===== src/rtl/tomasulo_pkg.sv =====
// Shared widths, types and the round-robin pointer helper for the issue-stage
// register read path.
package tomasulo_pkg;

    localparam int DATA_W  = 16;
    localparam int ADDR_W  = 3;
    localparam int NUM_REQ = 4;

    typedef logic [ADDR_W-1:0]          reg_addr_t;
    typedef logic [DATA_W-1:0]          reg_data_t;
    typedef logic [$clog2(NUM_REQ)-1:0] req_id_t;

    // Next round-robin pointer: the slot just after the winner, wrapping at n.
    function automatic int unsigned rr_next(input int unsigned idx, input int unsigned n);
        int unsigned nxt;
        if (idx + 32'd1 >= n) begin
            nxt = 32'd0;
        end else begin
            nxt = idx + 32'd1;
        end
        return nxt;
    endfunction

endpackage


===== src/rtl/regfile_read_arbiter_rr_arbiter.sv =====
// Round-robin arbiter: searches from ptr upward (mod NUM_REQ) and returns a
// one-hot grant plus the encoded winner; en=0 suppresses every grant.
module rr_arbiter #(
    parameter int NUM_REQ = 4,
    parameter int ID_W    = $clog2(NUM_REQ)
) (
    input  logic [NUM_REQ-1:0] req,
    input  logic [ID_W-1:0]    ptr,
    input  logic               en,
    output logic [NUM_REQ-1:0] gnt,
    output logic [ID_W-1:0]    idx
);

    // Priority scan starting at ptr; first requester found wins.
    always_comb begin
        logic found;
        gnt   = {NUM_REQ{1'b0}};
        idx   = {ID_W{1'b0}};
        found = 1'b0;
        for (int k = 0; k < NUM_REQ; k++) begin
            int j;
            j = int'(ptr) + k;
            if (j >= NUM_REQ) begin
                j = j - NUM_REQ;
            end else begin
                j = j;
            end
            if (en && req[j] && !found) begin
                gnt[j] = 1'b1;
                idx    = ID_W'(j);
                found  = 1'b1;
            end else begin
                found  = found;
            end
        end
    end

endmodule


===== src/rtl/regfile_read_arbiter.sv =====
// Shares the register-file read port among NUM_REQ requesters with a two-stage
// tagged response pipeline. Optional write-back bypass: REGREAD_BYPASS_EN.
module regfile_read_arbiter
    import tomasulo_pkg::*;
#(
    parameter int NUM_REQ = tomasulo_pkg::NUM_REQ,
    parameter int DATA_W  = tomasulo_pkg::DATA_W,
    parameter int ADDR_W  = tomasulo_pkg::ADDR_W,
    parameter int ID_W    = $clog2(NUM_REQ)
) (
    input  logic                      clk,
    input  logic                      rst_n,
    input  logic [NUM_REQ-1:0]        req,
    input  logic [NUM_REQ*ADDR_W-1:0] req_addr,
    output logic [NUM_REQ-1:0]        gnt,
    input  logic                      flush,
    output logic [ADDR_W-1:0]         rd_addr,
    input  logic [DATA_W-1:0]         rd_data,
`ifdef REGREAD_BYPASS_EN
    input  logic                      wb_valid,
    input  logic [ADDR_W-1:0]         wb_addr,
    input  logic [DATA_W-1:0]         wb_data,
`endif
    output logic                      rsp_valid,
    output logic [ID_W-1:0]           rsp_id,
    output logic [DATA_W-1:0]         rsp_data
);

    logic [ID_W-1:0]    r_ptr;
    logic [ADDR_W-1:0]  r_rd_addr;
    logic               r_s1_valid;
    logic [ID_W-1:0]    r_s1_id;
    logic               r_rsp_valid;
    logic [ID_W-1:0]    r_rsp_id;
    logic [DATA_W-1:0]  r_rsp_data;

    logic [NUM_REQ-1:0] w_gnt;
    logic [ID_W-1:0]    w_idx;
    logic               w_any;
    logic [ADDR_W-1:0]  w_sel_addr;
    logic [DATA_W-1:0]  w_rsp_data;

    rr_arbiter #(
        .NUM_REQ (NUM_REQ),
        .ID_W    (ID_W)
    ) u_rr_arbiter (
        .req (req),
        .ptr (r_ptr),
        .en  (~flush),
        .gnt (w_gnt),
        .idx (w_idx)
    );

    assign w_any      = |w_gnt;
    assign w_sel_addr = req_addr[int'(w_idx)*ADDR_W +: ADDR_W];

    // Response data select: address 0 reads as zero regardless of the mux.
    always_comb begin
        w_rsp_data = rd_data;
        if (r_rd_addr == {ADDR_W{1'b0}}) begin
            w_rsp_data = {DATA_W{1'b0}};
`ifdef REGREAD_BYPASS_EN
        end else if (wb_valid && (wb_addr == r_rd_addr)) begin
            w_rsp_data = wb_data;
`endif
        end else begin
            w_rsp_data = rd_data;
        end
    end

    // Round-robin pointer and stage A (address issue) registers.
    always_ff @(posedge clk or negedge rst_n) begin
        if (!rst_n) begin
            r_ptr      <= {ID_W{1'b0}};
            r_rd_addr  <= {ADDR_W{1'b0}};
            r_s1_valid <= 1'b0;
            r_s1_id    <= {ID_W{1'b0}};
        end else begin
            r_s1_valid <= w_any;
            if (w_any) begin
                r_ptr     <= ID_W'(rr_next(32'(w_idx), 32'(NUM_REQ)));
                r_rd_addr <= w_sel_addr;
                r_s1_id   <= w_idx;
            end else begin
                r_ptr     <= r_ptr;
                r_rd_addr <= r_rd_addr;
                r_s1_id   <= r_s1_id;
            end
        end
    end

    // Stage B: capture read data; a flush kills the in-flight read.
    always_ff @(posedge clk or negedge rst_n) begin
        if (!rst_n) begin
            r_rsp_valid <= 1'b0;
            r_rsp_id    <= {ID_W{1'b0}};
            r_rsp_data  <= {DATA_W{1'b0}};
        end else begin
            r_rsp_valid <= r_s1_valid & ~flush;
            r_rsp_id    <= r_s1_id;
            r_rsp_data  <= w_rsp_data;
        end
    end

    assign gnt       = w_gnt;
    assign rd_addr   = r_rd_addr;
    assign rsp_valid = r_rsp_valid;
    assign rsp_id    = r_rsp_id;
    assign rsp_data  = r_rsp_data;

endmodule


===== config.mk =====
export PLATFORM = ihp-sg13g2
export DESIGN_NAME = regfile_read_arbiter
export DESIGN_NICKNAME = d
export VERILOG_FILES = /design/src/rtl/tomasulo_pkg.sv /design/src/rtl/regfile_read_arbiter_rr_arbiter.sv /design/src/rtl/regfile_read_arbiter.sv
export SDC_FILE = /design/constraint.sdc
export NUM_CORES = 1
export LEC_CHECK = 0
export ABC_AREA = 1
export BUFFER_PORTS_ARGS = -buffer_cell sg13g2_buf_4
export CAP_MARGIN = 10
export CORE_MARGIN = 25
export CORE_UTILIZATION = 30
export CTS_BUF_LIST = sg13g2_buf_4 sg13g2_buf_8
export DETAILED_ROUTE_END_ITERATION = 8
export GPL_TIMING_DRIVEN = 0
export PLACE_DENSITY_LB_ADDON = 0.2
export SETUP_SLACK_MARGIN = 0.5
export SLEW_MARGIN = 15
export SYNTH_ARGS = -nofsm -noshare
export SYNTH_HDL_FRONTEND = slang
export SYNTH_SLANG_ARGS = --single-unit

===== constraint.sdc =====
create_clock -name clk -period 1.7 [get_ports clk]
set_clock_uncertainty 0.15 [all_clocks]
set_input_delay 0.17 -clock clk [delete_from_list [all_inputs] [get_ports clk]]
set_output_delay 0.17 -clock clk [all_outputs]
set_load 0.02 [all_outputs]

== After elaboration in Yosys (flattened, before gate mapping) ==
Index checks and enable logic that the tools add are counted.
Widths: inputs -> output; s select.

* Register bits after elaboration: 27
* Latch bits: 0
* Memory bits (writable): 0
* ROM bits: 0
* Input bits: 35
* Output and inout port bits: 26
* Word-level logic and storage cells: 88
* Memories: 0

* Add/subtract/negate cells: 8
* $mul: 1
* Div/mod/pow operators: 0
* Order comparisons: 13
* Equal/unequal tests: 0
* Shift operators: 1
* Mux-type cells: 37
* Bitwise logic cells: 5
* Reductions and logical operators: 16

{| class="wikitable"
|+ Operators by type and width
! kind !! count
|-
| $ge 32x1->1 const B || 4
|-
| $lt 32x4->1 const B || 4
|-
| $mux 32 || 4
|-
| $ge 32x4->1 const B || 3
|-
| $sub 32x4->32 const B || 3
|-
| $mux 16 || 1
|-
| $mux 4 || 4
|-
| $mux 1 || 15
|-
| $or 4x4->4 || 3
|-
| $shiftx 12x5->3 || 1
|-
| $logic_and 1x1->1 || 11
|-
| $mux 2 || 5
|-
| $bmux 1 s2 || 4
|-
| $demux 1 s2 || 4
|-
| $add 2x1->3 const B || 2
|-
| $add 2x2->3 const B || 2
|-
| $mul 2x2->4 const B || 1
|-
| $reduce_or 4->1 || 1
|-
| $sub 2x3->4 const B || 1
|-
| $ge 2x3->1 const B || 1
|-
| $ge 3x3->1 const B || 1
|-
| $logic_not 1->1 || 3
|-
| $logic_not 3->1 || 1
|-
| $and 1x1->1 || 1
|-
| $not 1->1 || 1
|}

== Logic depth before layout (Yosys ltp) ==
Gate-level depths: netlist of run 1.

* Depth in word-level cells: 19
* Gate-level depth with buffers: 15
* Depth with buffers taken out: 14

== Cells and area by module ==
Synthesis of run 1 repeated with hierarchy kept, for this count alone.

* Cells, all modules: 189
* Area total of the unflattened synthesis: 2730.7 µm²

{| class="wikitable"
|+ Modules (own cells, without submodules)
! module !! instances !! cells an instance !! area an instance (µm²) !! sequential area each (µm²)
|-
| regfile_read_arbiter || 1 || 103 || 1961.4 || 1322.7
|-
| rr_arbiter || 1 || 86 || 769.3 || 0.0
|}

== Worst setup path before layout of run 1 ==
Ideal clock, no wire load.

* Path kind: register to register
* Start point: register r_ptr[0]
* End point: register r_ptr[0]
* Setup time: 0.120 ns
* Arrival: 1.300 ns
* Data required time: 1.430 ns
* Path slack: 0.130 ns
* Cell stages (with the launch flop): 15
* Buffers on the path: 1
* Clock period less this slack: 1.570 ns
* Path through: dfrbpq_1 -> buf_16 -> inv_16 -> nand2_2 -> nand3_1 -> nand2_2 -> nor2b_2 -> nor2_1 -> nor2_1 -> nand2_1 -> nand3_1 -> nor2_2 -> nand2_2 -> nor2_1 -> nor2_1

* Elaborated cells between the ends (all ways): 75
* Classes of those cells: 8 x add/sub; 13 x order compare; 36 x mux; 3 x bitwise; 15 x reduce/logical

{| class="wikitable"
|+ RTL lines
! what !! RTL line !! RTL
|-
| start: declaration || regfile_read_arbiter.sv:29 || <nowiki>logic [ID_W-1:0] r_ptr;</nowiki>
|-
| start signal: assignment || regfile_read_arbiter.sv:74 || <nowiki>r_ptr <= {ID_W{1'b0}};</nowiki>
|-
| start signal: assignment || regfile_read_arbiter.sv:81 || <nowiki>r_ptr <= ID_W'(rr_next(32'(w_idx), 32'(NUM_REQ)));</nowiki>
|-
| start signal: assignment || regfile_read_arbiter.sv:85 || <nowiki>r_ptr <= r_ptr;</nowiki>
|-
| parallel branches: the longest is 15 deep, another holds $sub 32x4->32 || n/a ||
|-
| $mux 4 (*) || regfile_read_arbiter_rr_arbiter.sv:28 || <nowiki>if (en && req[j] && !found) begin</nowiki>
|-
| via gnt[1] || regfile_read_arbiter.sv:15 || <nowiki>output logic [NUM_REQ-1:0] gnt,</nowiki>
|-
| $reduce_or 4->1 (*) || regfile_read_arbiter.sv:54 || <nowiki>assign w_any = |w_gnt;</nowiki>
|-
| via w_any || regfile_read_arbiter.sv:39 || <nowiki>logic w_any;</nowiki>
|}

Mark *: on every way through the listed nets, which the timed path passes. The select of a mux whose other input is x is not followed.
A chain may end at the register's enable or synchronous reset.

== Worst setup path after layout of run 1 ==
* Start point: register r_ptr[0]
* End point: output gnt[3]

* Word-level cells in the longest chain between the ends: 16
* Elaborated cells between the ends (all ways): 67
* Classes of those cells: 7 x add/sub; 12 x order compare; 31 x mux; 3 x bitwise; 14 x reduce/logical

{| class="wikitable"
|+ RTL lines
! what !! RTL line
|-
| parallel branches: the longest is 15 deep, another holds $sub 32x4->32 || n/a
|-
| $mux 4 (*) || regfile_read_arbiter_rr_arbiter.sv:28
|-
| end: declaration || regfile_read_arbiter.sv:15
|}

Every way passes the cells marked *. The select of a mux whose other input is x is not followed.

==> results.json, run 1 <==
{
  "hold_viol": 0,
  "drv_cap": 0,
  "p_comb_frac": 0.574,
  "synth_top_area_share": 0.5028,
  "fin_nets": 347,
  "grt_pass1_wl_mm": 10.22,
  "stdcell_count": 313,
  "cts_tree": "done",
  "grt_pass1_vias": 1602,
  "power.density_nw_per_um2": 801.7,
  "reg2reg_depth": 18,
  "routed-wl-metal4_microns": 227,
  "gr-usage-all-layers": 0.04546,
  "h-tree-depth": 2,
  "seq_area_frac_synth": 0.5028,
  "first_pass_iters": 4,
  "ir_drop_uv": 10330,
  "synth_mux_area_frac": 0,
  "syn_avg_cell_area_sq_um": 15.21,
  "min_to": "rsp_id[1]$_DFF_PN0_",
  "gp_congestion": 0.5368,
  "hold_depth": 0,
  "cts_max_path_buffers": 2,
  "seq_area_sq_um": 1326,
  "remaining_drc_errors": 0,
  "grt_setup_unrepaired": "yes",
  "p_switching_w": 0.001228,
  "synth_fp_nets": 208,
  "rows": 24,
  "synthFlopType": "dfrbpq_1",
  "postSynthRegisterBits": 27,
  "drv_fanout": 0,
  "cp.arrival_ns": 1.53,
  "core_sq_um": 8448,
  "crit_path_frequent_cell": "nand2_2",
  "dp.cells": 242,
  "internal_power_w": 0.002345,
  "rr_startpoint": "r_ptr[0]$_DFFE_PN0P_",
  "yosys.area.top_type": "dfrbpq_1",
  "clk_pin_slew_ns": 0.05,
  "multi_input_area_sq_um": 1143,
  "dr_total_vias": 1560,
  "period_share": 1.088,
  "cts-root-buf": "buf_4",
  "crit_chain": "buf_16, buf_16, inv_16, buf_16, nand2_2, nand2_2, nand2_2, nand3_1, buf_1, buf_1, nor2_2, nand2_2, nand2_2, nor2_2, nor2_2, buf_8",
  "finalSetupViolCount": 12,
  "wl_per_cell_microns": 22.37,
  "metal2_length_mm": 3.429,
  "io_buffers": 60,
  "dieWidth_microns": 143.6,
  "drtAntennaViolNets": 0,
  "min_period_ns": 1.849,
  "synth.cell_area_sq_um": 2631,
  "insertion_delay_ns": 0.19,
  "synth_compound_area_frac": 0.03171,
  "dp_slack_ns": -0.4504,
  "ys_warn_count": 1,
  "cp-start-kind": "register",
  "max_freq_mhz": 540.7,
  "drive_gt1_frac": 0.3834,
  "maxSlewViolCount": 0,
  "synthSimpleGateAreaFrac": 0.3710,
  "slowest_delay_ns": 0.21,
  "reg2reg_to": "r_ptr[1]$_DFFE_PN0P_",
  "min-delay-start": "r_s1_id[1]$_DFFE_PN0P_",
  "regToRegSetupSlack_ns": -0.10,
  "die_area_sq_um": 20630,
  "diodes": 0,
  "slew_headroom": 0.9071,
  "antenna_found_initial": 0,
  "violations": "setup timing",
  "start_util": 0.3114,
  "n_fill_cell": 481,
  "worstSetupPathType": "register to primary output",
  "synthTopCellsByCount": "nand2_1, nand3_1, dfrbpq_1",
  "synth_comb_area_leader": "simple AND/OR/NAND/NOR gates",
  "wirelength_mm": 7.002,
  "floorplan.io_pins": 61,
  "hpwlAfterDp_mm": 5.009,
  "vias_per_cell": 4.984,
  "setup_slack_ns": -0.1494,
  "crit_fanout": 6,
  "p_seq_frac": 0.356,
  "grt-ovfl-total": 0,
  "clock-sinks": 27,
  "ys_types": 25,
  "drt_iter0_drc": 109,
  "worstMarginPinSlew_ns": 0.2329,
  "numCtsBuffers": 5,
  "sw_frac_of_total": 0.3437,
  "area_growth_pct": 69.45,
  "status": "complete, but fails checks",
  "n_tap_cell": 0,
  "clkPwrFrac": 0.069,
  "synth_area_leaders": "dfrbpq_1, nand3_1, nand2_1",
  "cp-end-kind": "primary output",
  "die_h_microns": 143.6,
  "required_ns": 1.38,
  "synth-xor-area-share": 0.005517,
  "hp-class": "register to register",
  "p_leak_nw": 289.8,
  "synth_most_common_cell": "nand2_1",
  "slowest_stage": "dfrbpq_2",
  "synth_cells": 173,
  "grt_max_degree": 9,
  "wl_metal3_mm": 3.346
}
[cell usage in the layout, fill, tap and decap left out, types with 2 or more instances in the layout]
cell,synthesis,layout
nand2_1,32,21
a21oi_1,2,2
buf_16,1,3
dfrbpq_1,27,25
o21ai_1,3,3
nor2_2,2,6
buf_2,0,8
nor2_1,9,5
nand3_1,29,29
nand2_2,10,21
dfrbpq_2,0,2
buf_4,0,66
buf_1,2,45
inv_1,18,19
dlygate4sd3_1,0,17
inv_2,1,3
nor2b_2,2,4
nor2b_1,19,17
buf_8,1,2
nand2b_1,6,6
[power by group through the flow]
stage / clock network [W] / logic, W / registers (W)
after floorplan: 0 / 0.000884 / 0.00137
after global placement: 0 / 0.00151 / 0.00128
after detailed placement: 0 / 0.00154 / 0.00128
after CTS: 0.000259 / 0.00194 / 0.00127
after global routing: 0.000286 / 0.00224 / 0.00129
final: 0.000247 / 0.00205 / 0.00127
[through the flow]
| step | utilization | hold slack [ns] | setup TNS [ns] | area, sq um | power (W) |
|---|---|---|---|---|---|
| after floorplan | - | 0.04284 | 0 | 2644 | 0.002253 |
| final | 0.5277 | 0.06149 | -1.009 | 4458 | 0.003574 |
| after global placement | 0.4160 | 0.04506 | 0 | 3514 | 0.002790 |
| after global routing | 0.5277 | 0.06956 | -2.779 | 4458 | 0.003820 |
| after detailed placement | 0.4238 | 0.05048 | -4.445 | 3580 | 0.002825 |
| after CTS | 0.5148 | 0.06309 | -0.7042 | 4349 | 0.003469 |
[cells by family after synthesis]
logic type | Yosys count
buffers and inverters | 25
AND/OR/NAND/NOR | 112
AO/OA/AOI/OAI | 8
XOR/XNOR | 1
flip-flops | 27
[layer usage]
| layer | global-route usage | part of all wire | vias to the layer above |
|---|---|---|---|
| Metal1 | - | - | 842 |
| Metal2 | 0.1069 | 0.49 | 689 |
| Metal3 | 0.07804 | 0.48 | 29 |
| Metal4 | 0 | 0.032 | 0 |
| Metal5 | 0 | 0 | - |
[worst max-delay path: cells and delay by family (launching register included)]
kind / cells / cell delay, ns
AND/OR/NAND/NOR: 9 / 0.62
flip-flops: 1 / 0.21
buffers and inverters: 7 / 0.49
[timing repair]
item                       CTS  global route
setup buffers               37             9
pin swaps                   12            17
resized for setup           18            15
gates cloned                 0             0
hold endpoints to repair    17             0
setup endpoints to repair   20            12
hold buffers                17             0
[flip-flops by register name (all words and copies together) (netlist names)]
signal / flops
r_ptr: 2
r_s1_id: 2
r_s1_valid: 1
rd_addr: 3
rsp_data: 16
rsp_id: 2
rsp_valid: 1
[how the worst max path moves through the flow]
stage                                    start              endpoint  slack [ns]  cells past startpoint
after floorplan           r_ptr[0]$_DFFE_PN0P_  r_ptr[0]$_DFFE_PN0P_        0.15                     14
after global placement    r_ptr[0]$_DFFE_PN0P_  r_ptr[0]$_DFFE_PN0P_        0.07                     13
after detailed placement  r_ptr[0]$_DFFE_PN0P_  r_ptr[1]$_DFFE_PN0P_       -0.45                     14
after CTS                 r_ptr[0]$_DFFE_PN0P_                gnt[2]        -0.1                     16
after global routing      r_ptr[0]$_DFFE_PN0P_  r_ptr[1]$_DFFE_PN0P_       -0.26                     18
final                     r_ptr[0]$_DFFE_PN0P_                gnt[3]       -0.15                     16
[final cells by class]
class                   instances  area share
multi-input cells             121      0.2564
plain buffers                   4     0.01913
clock buffers                   5     0.01628
inverters                      21     0.03460
clock inverters                 3    0.003663
flip-flops and latches         27      0.2975
repair buffers                132      0.3724
Note: power is estimated with default switching activity, not from simulation.
==> inputs of run 2 (changes only) <==
--- a/config.mk
+++ b/config.mk
@@ -14,7 +14,6 @@
 export DETAILED_ROUTE_END_ITERATION = 8
 export GPL_TIMING_DRIVEN = 0
 export PLACE_DENSITY_LB_ADDON = 0.2
-export SETUP_SLACK_MARGIN = 0.5
 export SLEW_MARGIN = 15
 export SYNTH_ARGS = -nofsm -noshare
 export SYNTH_HDL_FRONTEND = slang
==> results.json, run 2 (synthesis results as in run 1) <==
{
  "cp-end-kind": "primary output",
  "numCtsBuffers": 5,
  "vias_per_cell": 5.241,
  "hold_ws_ns": 0.05822,
  "max_freq_mhz": 559.1,
  "die_area_sq_um": 20630,
  "period_share": 1.052,
  "p_total_w": 0.003496,
  "diodes": 0,
  "cts_tree": "done",
  "cts-root-buf": "buf_4",
  "required_ns": 1.38,
  "worstMarginPinSlew_ns": 0.4163,
  "drv_fanout": 0,
  "fin_nets": 335,
  "layout_commonest_cell": "buf_4",
  "sw_frac_of_total": 0.3448,
  "gr-usage-all-layers": 0.04591,
  "h-tree-depth": 2,
  "min_period_ns": 1.789,
  "ir_drop_uv": 12520,
  "grt_pass1_wl_mm": 10.25,
  "status": "complete, but fails checks",
  "cp-start-kind": "register",
  "die_h_microns": 143.6,
  "cts_max_path_buffers": 2,
  "n_tap_cell": 0,
  "seq_area_sq_um": 1325,
  "dieWidth_microns": 143.6,
  "start_util": 0.3114,
  "hp-class": "register to register",
  "remaining_drc_errors": 0,
  "grt_pass1_vias": 1568,
  "internal_power_w": 0.002290,
  "hold_viol": 0,
  "dp.cells": 242,
  "stdcell_count": 299,
  "clk_pin_slew_ns": 0.05,
  "largest_register_ffs": 16,
  "regToRegSetupSlack_ns": -0.06,
  "multi_input_area_sq_um": 1136,
  "grt_setup_unrepaired": "yes",
  "p_switching_w": 0.001206,
  "core_sq_um": 8448,
  "floorplan.io_pins": 61,
  "area_growth_pct": 64.41,
  "antenna_found_initial": 0,
  "grt-ovfl-total": 0,
  "rows": 24,
  "clkPwrFrac": 0.068,
  "p_comb_frac": 0.569,
  "finalSetupViolCount": 9,
  "n_fill_cell": 489,
  "io_buffers": 60,
  "wirelength_mm": 6.808,
  "p_leak_nw": 296.0,
  "drt_iter0_drc": 137,
  "insertion_delay_ns": 0.19,
  "setup_slack_ns": -0.08875,
  "first_pass_iters": 4,
  "drv_cap": 0,
  "dr_total_vias": 1567,
  "fin_util": 0.5120,
  "grt_max_degree": 9,
  "drtAntennaViolNets": 0,
  "power.density_nw_per_um2": 808.3,
  "cp.arrival_ns": 1.47,
  "gp_congestion": 0.5651,
  "clock-sinks": 27,
  "crit_fanout": 4,
  "hpwlAfterDp_mm": 4.951,
  "worstSetupPathType": "register to primary output",
  "p_seq_frac": 0.363,
  "wl_per_cell_microns": 22.77,
  "violations": "setup timing",
  "slew_headroom": 0.8340,
  "drive_gt1_frac": 0.3813,
  "maxSlewViolCount": 0,
  "dp_slack_ns": -0.4876,
  "final_cell_mix": "buf_4, buf_1, nand3_1, dfrbpq_1, nand2_2"
}
run 2: cell count changes in the layout (fill, tap and decap cells not counted), sizes merged:
cell,change
buf,-12
inv,-2
run 2: layer usage:
metal / global-route usage / up-vias / routed length (microns)
Metal4: 0 / 0 / 123
Metal3: 0.07787 / 27 / 3286
Metal5: 0 / - / 0
Metal1: - / 823 / -
Metal2: 0.1092 / 717 / 3397
run 2: metrics by stage:
step	setup TNS [ns]	area, sq um
after floorplan	0	2631
after global placement	-0.005654	3502
after detailed placement	-4.779	3567
after CTS	-0.08307	4215
after global routing	-1.983	4326
final	-0.4436	4326
run 2: path summary, 6_finish.rpt:
kind / from / end / cells past startpoint
max in group asynchronous: rst_n / rd_addr[2]$_DFFE_PN0P_ / 3
worst min register to register: r_s1_id[0]$_DFFE_PN0P_ / rsp_id[0]$_DFF_PN0_ / 0
min in group asynchronous: rst_n / rsp_data[7]$_DFF_PN0_ / 3
worst max register to register: r_ptr[0]$_DFFE_PN0P_ / r_ptr[1]$_DFFE_PN0P_ / 14
worst max-delay path: r_ptr[0]$_DFFE_PN0P_ / gnt[3] / 14
worst min-delay path: r_s1_id[0]$_DFFE_PN0P_ / rsp_id[0]$_DFF_PN0_ / 0
run 2: layout make-up:
cell class | count | area share
timing repair buffer | 121 | 0.3687
sequential | 27 | 0.3062
multi-input combinational | 121 | 0.2626
inverter | 21 | 0.03523
clock buffer | 5 | 0.01678
buffer | 3 | 0.009228
clock inverter | 1 | 0.001258
run 2: power by group through the flow:
| stage | Clock [W] | Sequential (W) | Combinational [W] |
|---|---|---|---|
| after floorplan | 0 | 0.00137 | 0.000870 |
| after global placement | 0 | 0.00127 | 0.00151 |
| after detailed placement | 0 | 0.00128 | 0.00153 |
| after CTS | 0.000250 | 0.00127 | 0.00183 |
| after global routing | 0.000275 | 0.00129 | 0.00217 |
| final | 0.000238 | 0.00127 | 0.00199 |
run 2: repair_timing:
action,CTS,global route
setup endpoints to repair,12,12
hold endpoints to repair,17,0
pin swaps,17,10
gates resized for setup,27,13
hold buffers,17,0
setup buffers,25,12
run 2: worst max-delay path, stage by stage, from the launching register on:
cell	delay (ns)
dfrbpq_2	0.21
buf_16	0.09
buf_8	0.07
nand2_2	0.05
nand2_2	0.07
buf_1	0.09
nand2_1	0.05
nand2_1	0.07
nor2b_2	0.09
nand3_1	0.12
buf_2	0.11
nand2_2	0.04
inv_1	0.05
nor2_2	0.07
buf_8	0.09
==> inputs of run 3 (changes only) <==
--- a/config.mk
+++ b/config.mk
@@ -8,8 +8,9 @@
 export ABC_AREA = 1
 export BUFFER_PORTS_ARGS = -buffer_cell sg13g2_buf_4
 export CAP_MARGIN = 10
+export CORE_ASPECT_RATIO = 1.2
 export CORE_MARGIN = 25
-export CORE_UTILIZATION = 30
+export CORE_UTILIZATION = 24
 export CTS_BUF_LIST = sg13g2_buf_4 sg13g2_buf_8
 export DETAILED_ROUTE_END_ITERATION = 8
 export GPL_TIMING_DRIVEN = 0
==> results.json, run 3 (synthesis results as in run 1) <==
{
  "floorplan.io_pins": 61,
  "cts-root-buf": "buf_4",
  "grt_setup_unrepaired": "yes",
  "p_comb_frac": 0.587,
  "start_util": 0.2525,
  "setup_slack_ns": -0.1421,
  "largest_register_ffs": 16,
  "diodes": 0,
  "die_h_microns": 164.7,
  "period_share": 1.084,
  "stdcell_count": 318,
  "dp.cells": 242,
  "fin_nets": 354,
  "remaining_drc_errors": 0,
  "path_buf_inv": 6,
  "clkPwrFrac": 0.066,
  "h-tree-depth": 2,
  "slew_headroom": 0.8421,
  "min-delay-start": "r_s1_id[1]$_DFFE_PN0P_",
  "grt-ovfl-total": 0,
  "hold_viol": 0,
  "drt_iter0_drc": 96,
  "hp-class": "register to register",
  "rows": 29,
  "die_area_sq_um": 23970,
  "dr_total_vias": 1688,
  "io_buffers": 60,
  "metal3_usage": 0.06883,
  "crit_start": "r_ptr[0]$_DFFE_PN0P_",
  "p_seq_frac": 0.347,
  "p_leak_nw": 412.8,
  "insertion_delay_ns": 0.19,
  "worstSetupPathType": "register to primary output",
  "cp.arrival_ns": 1.52,
  "grt_max_degree": 9,
  "n_fill_cell": 635,
  "clock-sinks": 27,
  "wl_per_cell_microns": 24.34,
  "status": "complete, but fails checks",
  "rr_startpoint": "r_ptr[0]$_DFFE_PN0P_",
  "use_metal4": 0,
  "drv_fanout": 0,
  "crit_fanout": 5,
  "antenna_found_initial": 0,
  "ir_drop_uv": 18630,
  "gp_congestion": 0.5484,
  "sw_frac_of_total": 0.3552,
  "cp-end-kind": "primary output",
  "finalSetupViolCount": 12,
  "drive_gt1_frac": 0.3899,
  "maxSlewViolCount": 0,
  "slowest_delay_ns": 0.21,
  "slowest_stage": "dfrbpq_2",
  "min_period_ns": 1.842,
  "fin_tns_setup_ns": -1.068,
  "busiest_layer": "Metal2",
  "hpwlAfterDp_mm": 5.106,
  "n_tap_cell": 0,
  "crit_path_frequent_cell": "nand2_2",
  "dieWidth_microns": 145.6,
  "crit_chain": "buf_16, buf_8, nand2_2, nand2_2, nand2_2, nand3_1, buf_2, nand3_1, buf_4, nor2_2, nor2b_2, inv_2, nand2_2, nand3_1, buf_4",
  "first_pass_iters": 4,
  "drv_cap": 0,
  "final_cell_mix": "buf_4, buf_1, nand3_1, dfrbpq_1, nand2_2",
  "grt_pass1_wl_mm": 11.16,
  "hold_ws_ns": 0.06222,
  "vias_per_cell": 5.308,
  "reg2reg_depth": 17,
  "core_sq_um": 10420,
  "cts_tree": "done",
  "max_freq_mhz": 542.9,
  "violations": "setup timing",
  "area_growth_pct": 70.07,
  "p_switching_w": 0.001302,
  "cp-start-kind": "register",
  "internal_power_w": 0.002364,
  "power.density_nw_per_um2": 819.6,
  "crit_family": "simple AND/OR/NAND/NOR gates",
  "drtAntennaViolNets": 0,
  "required_ns": 1.38,
  "clk_pin_slew_ns": 0.05,
  "numCtsBuffers": 5,
  "gr-usage-all-layers": 0.04247,
  "cp.depth": 15,
  "worstMarginPinSlew_ns": 0.3960,
  "wirelength_mm": 7.739,
  "grt_pass1_vias": 1680,
  "cts_max_path_buffers": 2,
  "hold_depth": 0,
  "layout_commonest_cell": "buf_4",
  "use_metal2": 0.1057
}
[run 3: cell count changes in the layout (fill, tap and decap cells not counted), moves of 2 or more]
| cell | previous run | this run |
|---|---|---|
| buf_2 | 6 | 9 |
| nor2_2 | 6 | 8 |
| buf_1 | 36 | 51 |
| nor2_1 | 5 | 3 |
| nand2_2 | 22 | 24 |
| nand2_1 | 20 | 18 |
[run 3: cell type report]
| type | instances | area, sq um | area share |
|---|---|---|---|
| timing repair buffer | 140 | 1724 | 0.3852 |
| sequential | 27 | 1325 | 0.2960 |
| multi-input combinational | 121 | 1154 | 0.2579 |
| inverter | 21 | 154.2 | 0.03447 |
| clock buffer | 5 | 72.58 | 0.01622 |
| buffer | 3 | 39.92 | 0.008921 |
| clock inverter | 1 | 5.443 | 0.001217 |
[run 3: timing repair]
action | 4_1_cts | 5_1_grt
endpoints found under the setup margin | 12 | 12
pin swaps | 19 | 17
setup buffers | 44 | 17
gates resized for setup | 33 | 20
hold endpoints to repair | 17 | 0
hold buffers | 17 | 0
[run 3: per-stage QoR]
stage	instance area [sq um]	utilization	setup slack, ns	total power [W]
6_report	4474	0.4295	-0.1421	0.003667
5_1_grt	4474	0.4295	-0.2585	0.003924
4_1_cts	4349	0.4175	-0.07300	0.003508
3_5_place_dp	3567	0.3424	-0.5239	0.002815
3_3_place_gp	3502	0.3361	-0.02741	0.002792
2_1_floorplan	2631	-	0.1299	0.002237
[run 3: power groups by stage]
stage / Sequential (W) / Clock (W) / Combinational (W)
after CTS: 0.00127 / 0.000254 / 0.00198
after floorplan: 0.00137 / 0 / 0.000870
after global routing: 0.00129 / 0.000279 / 0.00236
after detailed placement: 0.00128 / 0 / 0.00154
final: 0.00127 / 0.000241 / 0.00215
after global placement: 0.00128 / 0 / 0.00152
[run 3: path summary, 6_finish.rpt]
kind / to / slack (ns)
setup / recovery: gnt[2] / -0.14
hold / removal: rsp_id[1]$_DFF_PN0_ / 0.06
setup reg to reg: r_ptr[1]$_DFFE_PN0P_ / -0.13
hold reg to reg: rsp_id[1]$_DFF_PN0_ / 0.06
max in group asynchronous: r_s1_valid$_DFF_PN0_ / 0.99
min in group asynchronous: rsp_data[4]$_DFF_PN0_ / 0.30
[run 3: layer usage]
metal,share of wire,up-vias,routed length [microns]
Metal5,0,-,0
Metal4,0.059,0,458
Metal3,0.44,66,3416
Metal2,0.50,766,3865
Metal1,-,856,-
